--- config.mk ---
export PLATFORM = ihp-sg13g2
export DESIGN_NAME = param_sync_fifo
export DESIGN_NICKNAME = d
export VERILOG_FILES = /design/src/rtl/param_sync_fifo.sv
export SDC_FILE = /design/constraint.sdc
export NUM_CORES = 1
export LEC_CHECK = 0
export BUFFER_PORTS_ARGS = -buffer_cell sg13g2_buf_4
export CORE_ASPECT_RATIO = 1.75
export CORE_MARGIN = 30
export CORE_UTILIZATION = 52
export CTS_BUF_LIST = sg13g2_buf_8 sg13g2_buf_16
export CTS_CLUSTER_SIZE = 8
export DETAILED_ROUTE_END_ITERATION = 10
export PLACE_DENSITY = 0.75
export SETUP_SLACK_MARGIN = 0.05
export SYNTH_ARGS = -nofsm -noshare
export SYNTH_HDL_FRONTEND = slang
export SYNTH_SLANG_ARGS = --single-unit
--- constraint.sdc ---
create_clock -name i_clk -period 1 [get_ports i_clk]
set_clock_uncertainty 0.05 [all_clocks]
set_input_delay 0.05 -clock i_clk [delete_from_list [all_inputs] [get_ports i_clk]]
set_output_delay 0.05 -clock i_clk [all_outputs]
set_load 0.02 [all_outputs]
--- src/rtl/param_sync_fifo.sv ---
// rtl/param_sync_fifo.sv - parameterised single-clock show-ahead FIFO
//
// Purpose: DEPTH x WIDTH register FIFO with a registered occupancy counter,
//          combinational status decodes and sticky overflow/underflow flags.
// Ports:
//   i_clk     sole clock, rising edge
//   i_rst_n   asynchronous active-low reset
//   i_flush   synchronous clear of pointers, count and sticky flags
//   i_push    write strobe, i_wdata sampled when set
//   i_wdata   write data
//   i_pop     read strobe
//   o_rdata   head entry (show-ahead), don't-care while o_empty
//   o_empty   count == 0
//   o_full    count == DEPTH
//   o_afull   count >= AFULL_THR
//   o_count   occupancy 0..DEPTH
//   o_ovf     sticky: push while full without a simultaneous pop
//   o_udf     sticky: pop while empty
module param_sync_fifo #(
   parameter int WIDTH     = 8,
   parameter int DEPTH     = 4,
   parameter int AFULL_THR = 3,
   parameter int CW        = $clog2(DEPTH + 1)
) (
   input  logic             i_clk,
   input  logic             i_rst_n,
   input  logic             i_flush,
   input  logic             i_push,
   input  logic [WIDTH-1:0] i_wdata,
   input  logic             i_pop,
   output logic [WIDTH-1:0] o_rdata,
   output logic             o_empty,
   output logic             o_full,
   output logic             o_afull,
   output logic [CW-1:0]    o_count,
   output logic             o_ovf,
   output logic             o_udf
);

   localparam int AW = $clog2(DEPTH);

   logic [WIDTH-1:0] mem [DEPTH];
   logic [AW-1:0]    wp;
   logic [AW-1:0]    rp;
   logic [CW-1:0]    count;
   logic             push_ok;
   logic             pop_ok;

   assign o_count = count;
   assign o_empty = (count == '0);
   assign o_full  = (count == CW'(DEPTH));
   assign o_afull = (count >= CW'(AFULL_THR));
   assign o_rdata = mem[rp];

   // A push into a full FIFO is still accepted when a pop frees the head
   // slot in the same cycle; a pop from an empty FIFO never is, even if a
   // push arrives alongside it.
   assign push_ok = i_push && (!o_full || i_pop);
   assign pop_ok  = i_pop && !o_empty;

   // Storage carries no reset so that neither reset nor flush touches it.
   always_ff @(posedge i_clk) begin
      if (push_ok && !i_flush) begin
         mem[wp] <= i_wdata;
      end
   end

   // Pointers are exactly log2(DEPTH) bits, so DEPTH-1 -> 0 wrap is free.
   always_ff @(posedge i_clk or negedge i_rst_n) begin
      if (!i_rst_n) begin
         wp    <= '0;
         rp    <= '0;
         count <= '0;
         o_ovf <= 1'b0;
         o_udf <= 1'b0;
      end else if (i_flush) begin
         wp    <= '0;
         rp    <= '0;
         count <= '0;
         o_ovf <= 1'b0;
         o_udf <= 1'b0;
      end else begin
         if (push_ok) begin
            wp <= wp + AW'(1);
         end
         if (pop_ok) begin
            rp <= rp + AW'(1);
         end
         case ({push_ok, pop_ok})
            2'b10:   count <= count + CW'(1);
            2'b01:   count <= count - CW'(1);
            default: count <= count;
         endcase
         if (i_push && o_full && !i_pop) begin
            o_ovf <= 1'b1;
         end
         if (i_pop && o_empty) begin
            o_udf <= 1'b1;
         end
      end
   end

endmodule

======== Word-level counts from Yosys, hierarchy flattened ========
Memories as Yosys holds them, arrays and structs flattened.
Cells that the tools add are included.
word-level totals
  register bits after elaboration ......... 9
  memory bits (writable) .................. 32
  input port bits ......................... 13
  output and inout port bits .............. 16
  word-level logic and storage cells ...... 43
  memories kept ........................... 1
operators by class
  $add $sub $neg .......................... 4
  order comparisons ....................... 1
  equal/unequal tests ..................... 3
  mux-type cells .......................... 12
  reductions and logical operators ........ 17
memory list
  memory  words  width  rd ports  clocked after memory_dff  wr ports  RTL line  text
  mem     4      8      1         0                         1         42        logic [WIDTH-1:0] mem [DEPTH];
operators with widths
  cell                 number
  $mux 2               4
  $reduce_bool 2->1    4
  $logic_and 1x1->1    6
  $mux 1               6
  $pmux 3 s2           1
  $add 2x1->2 const B  2
  $logic_not 1->1      4
  $add 3x1->3 const B  1
  $eq 3x3->1 const B   1
  $ge 3x2->1 const B   1
  $logic_not 3->1      1
  $mux 3               1
  $reduce_bool 3->1    1
  $sub 3x1->3 const B  1
  $eq 2x1->1 const B   1
  $eq 2x2->1 const B   1
  $logic_or 1x1->1     1

======== Longest topological paths before layout ========
  depth after elaboration ................. 7
  mapped depth ............................ 6
  depth with buffers taken out ............ 4

======== Worst setup path before layout ========
No wires, ideal clock.
  path kind ............................... register -> register
  start ................................... reg count[2], in the netlist o_count[2]
  end ..................................... reg rp[1]
  arrival time ............................ 0.921 ns
  data required time ...................... 0.826 ns
  setup slack ............................. -0.095 ns
  stages on the path, launching flop included .. 6
  buffers on the path ..................... 1
  clock period less this slack ............ 1.095 ns
  path through ............................ dfrbpq_1 -> buf_8 -> nor3_1 -> nand3b_1 -> xor2_1 -> nor2_1
on the way
  cells in the longest elaborated chain, start to end .. 4
ends and longest elaborated chain
  what                                RTL line  text
  start: declaration                  45        logic [CW-1:0] count;
  start signal: assignment            90        2'b10: count <= count + CW'(1);
  start signal: assignment            91        2'b01: count <= count - CW'(1);
  start signal: assignment            92        default: count <= count;
  $logic_not 3->1                     50        assign o_empty = (count == '0);
  via o_empty                         32        output logic o_empty,
  $logic_not 1->1                     59        assign pop_ok = i_pop && !o_empty;
  $logic_and 1x1->1                   59
  $reduce_bool 2->1 (no source line)  -
  end signal: assignment              87        rp <= rp + AW'(1);
  end: declaration                    44        logic [AW-1:0] rp;
The timed path passes the listed nets, and every way through them passes these cells.
A chain may end at the register's enable or synchronous reset.

======== Worst setup path after layout ========
  start ................................... reg count[1], in the netlist o_count[1]
  end ..................................... mem mem[1][2]
on the way
  cells in the longest elaborated chain, start to end .. 7
ends and longest elaborated chain
  what                          RTL line  text
  $eq 3x3->1                    51        assign o_full = (count == CW'(DEPTH));
  $logic_not 1->1               58        assign push_ok = i_push && (!o_full || i_pop);
  $logic_or 1x1->1              58
  $logic_and 1x1->1             58
  $logic_and 1x1->1             63        if (push_ok && !i_flush) begin
  $mux 1                        63
  $mux 1 (implied by the code)  64        mem[wp] <= i_wdata;
  end: declaration              42
Every way passes these cells.

==> impl_metrics.tcl <==
set metrics [dict create \
    outcome "finished with violations" \
    violations "setup timing" \
    die_y_um 169 \
    drv_fanout 0 \
    end_kind "flip-flop" \
    yosysWarnings 1 \
    stdcell_area_um2 4770 \
    hold_buffers 0 \
    num_antenna_cells 0 \
    peakVddDrop_mv 5.54 \
    p_per_area_nw_per_um2 990 \
    fin_crit_sh_pct 100 \
    syn_inst 145 \
    place_congestion 0.495 \
    synth_seq_cells 41 \
    slew-limit-headroom_pct 92.4 \
    crit_arrival_ns 1.00 \
    placed_area_um2 4280 \
    core-area_um2 6550 \
    dieArea_um2 20700 \
    routedWlPerCell_um 26.7 \
    cts_tree "done" \
    grt_overflow 0 \
    yosysUniqueCellTypes 30 \
    yosysSeqAreaShare_pct 56.7 \
    postLayoutCoreUtil_pct 72.8 \
    drt-total-wl_um 6540 \
    clk_latency_ns 0.17 \
    maxSlewViolCount 0 \
    drive_above_1_share_pct 24.9 \
    cts_root_buf "buf_8" \
    io_pins 29 \
    areaGrowthSynthToFinish_pct 34.8 \
    hold_viol 0 \
    grt_pass1_vias 1413 \
    via_per_inst 5.49 \
    grt_use_total_pct 4.45 \
    cp.required_ns 1.00 \
    drc_errors 0 \
    drt_first_iter_violations 110 \
    cts_made_buffers 9 \
    via_count 1344 \
    tightest_slew_ns 0.190 \
    power.total_w 0.00472 \
    ant_nets 0 \
    die_w_um 122 \
    antenna_found_initial 0 \
    min_period_ns 1.00 \
    initial_core_util_pct 54.0 \
    critPathKind "reg2reg" \
    dp_slack_ns -0.224 \
    first_pass_iters 4 \
    cts.sinks 41 \
    start_kind "flip-flop" \
    io_buffers 28 \
    clk_path_buf_depth 2 \
    synth_area_um2 3540 \
    cap_viol_max_count 0 \
    rsz0062_at_grt "yes" \
    setup_slack_ns -0.00426 \
    placementRows 28 \
    grt_pass1_wl_um 9730 \
    grt_max_degree 9 \
    tap-cell-count 0 \
    htree_levels 3 \
    clk_pin_slew_ns 0.03 \
    reg2regPathDepth 6 \
    dp_hpwl_um 4960 \
    setup_violations 3 \
    avgSynthCellArea_um2 24.4 \
    leakage_nw 153 \
    fmax_mhz 996 \
    nets 253 \
    path_max_fanout 8 \
    min_path_type "in2async" \
]
## synthesized netlist by cell type
master	n	share of area (%)
dfrbpq_1	41	57
mux2_1	33	17
nor2_1	11	2.3
mux4_1	8	8.6
a21oi_1	5	1.3
nand2_1	4	0.82
nor2b_1	4	1.0
and2_1	3	0.77
buf_2	3	0.77
buf_4	3	1.2
nand2b_1	3	0.77
a221oi_1	2	0.82
buf_1	2	0.41
nand3_1	2	0.51
nand3b_1	2	0.72
nand4_1	2	0.62
nor2_2	2	0.62
or2_1	2	0.51
xnor2_1	2	0.82
a21oi_2	1	0.41
and3_1	1	0.36
and4_1	1	0.41
buf_8	1	0.67
inv_1	1	0.15
nor2b_2	1	0.36
nor3_1	1	0.26
nor4_1	1	0.31
o21ai_1	1	0.26
tiehi	1	0.21
xor2_1	1	0.41
## registers in the layout (all words and copies together), names as in the netlist
register / cells
o_ovf: 1
mem: 32
rp: 2
o_count: 3
wp: 2
o_udf: 1
## cells by family after synthesis
logic type | Yosys count | synth area share, %
AO/OA/AOI/OAI | 9 | 2.77
XOR/XNOR | 3 | 1.23
buffers and inverters | 10 | 3.23
flip-flops | 41 | 56.7
multiplexers | 41 | 25.5
other | 1 | 0.205
AND/OR/NAND/NOR | 40 | 10.3
## where the power goes
group	switching [W]	internal, W
sequential	0.000140	0.00272
combinational	0.000281	0.000484
clock	0.000420	0.000681
total	0.000841	0.00388
## cells in the final DEF, fill, tap and decap left out, types with 2 or more instances in the layout
cell type  netlist  routed
nand4_1          2       2
nor2_1          11      10
buf_8            1      15
buf_16           0       2
nor2b_1          4       4
dfrbpq_2         0       4
buf_1            2      21
tiehi            1      32
buf_4            3      29
mux2_1          33      33
nand3b_1         2       2
inv_1            1       8
nor2_2           2       3
buf_2            3       4
dfrbpq_1        41      37
a21oi_1          5       5
nand3_1          2       2
and2_1           3       3
or2_1            2       2
a221oi_1         2       2
mux4_1           8       8
nand2_1          4       3
xnor2_1          2       2
nand2b_1         3       3
## path summary, 6_finish.rpt
check                      startpoint        end  slack [ns]
max                        o_count[1]  mem[1][2]      -0.004
min in group i_clk         i_wdata[0]  mem[3][0]        0.03
min reg2reg                     o_udf      o_udf        0.24
max in group asynchronous     i_rst_n      rp[0]        0.63
min                           i_rst_n      o_ovf        0.02
max reg2reg                o_count[1]  mem[1][2]      -0.004
## area by class of cell
type / count / area (um^2)
timing repair buffer: 62 / 842
clock inverter: 7 / 38.1
clock buffer: 9 / 212
multi-input combinational: 93 / 1420
sequential: 41 / 2020
fill: 269 / 1780
tie: 32 / 232
inverter: 1 / 5.44
## what timing repair did
| action | in CTS | in global routing |
|---|---|---|
| endpoints found under the setup margin | 47 | 50 |
| setup buffers | 8 | 7 |
| pin swaps | 7 | 5 |
| gates resized for setup | 8 | 11 |
## per-layer routing
metal / GRT usage [%] / routed length, um / vias up
Metal1: - / - / 727
Metal2: 11.7 / 3790 / 587
Metal3: 6.57 / 2580 / 30
Metal4: 0 / 178 / 0
Metal5: 0 / 0 / -
## worst max-delay path, stage by stage (launching register included)
cell,delay [ns]
dfrbpq_2,0.20
nor2_2,0.06
buf_8,0.08
a21oi_2,0.08
nand3_1,0.14
buf_8,0.13
mux2_1,0.14
## metrics by stage
step	hold WS (ns)	TNS (ns)	cells
floorplan	0.0970	0	176
global placement	0.188	-1.30	215
detailed placement	0.189	-1.92	215
CTS	0.00911	0	239
global route	0.00349	-0.504	245
finish	0.0202	-0.0106	245
(Power assumes the default switching activity.)
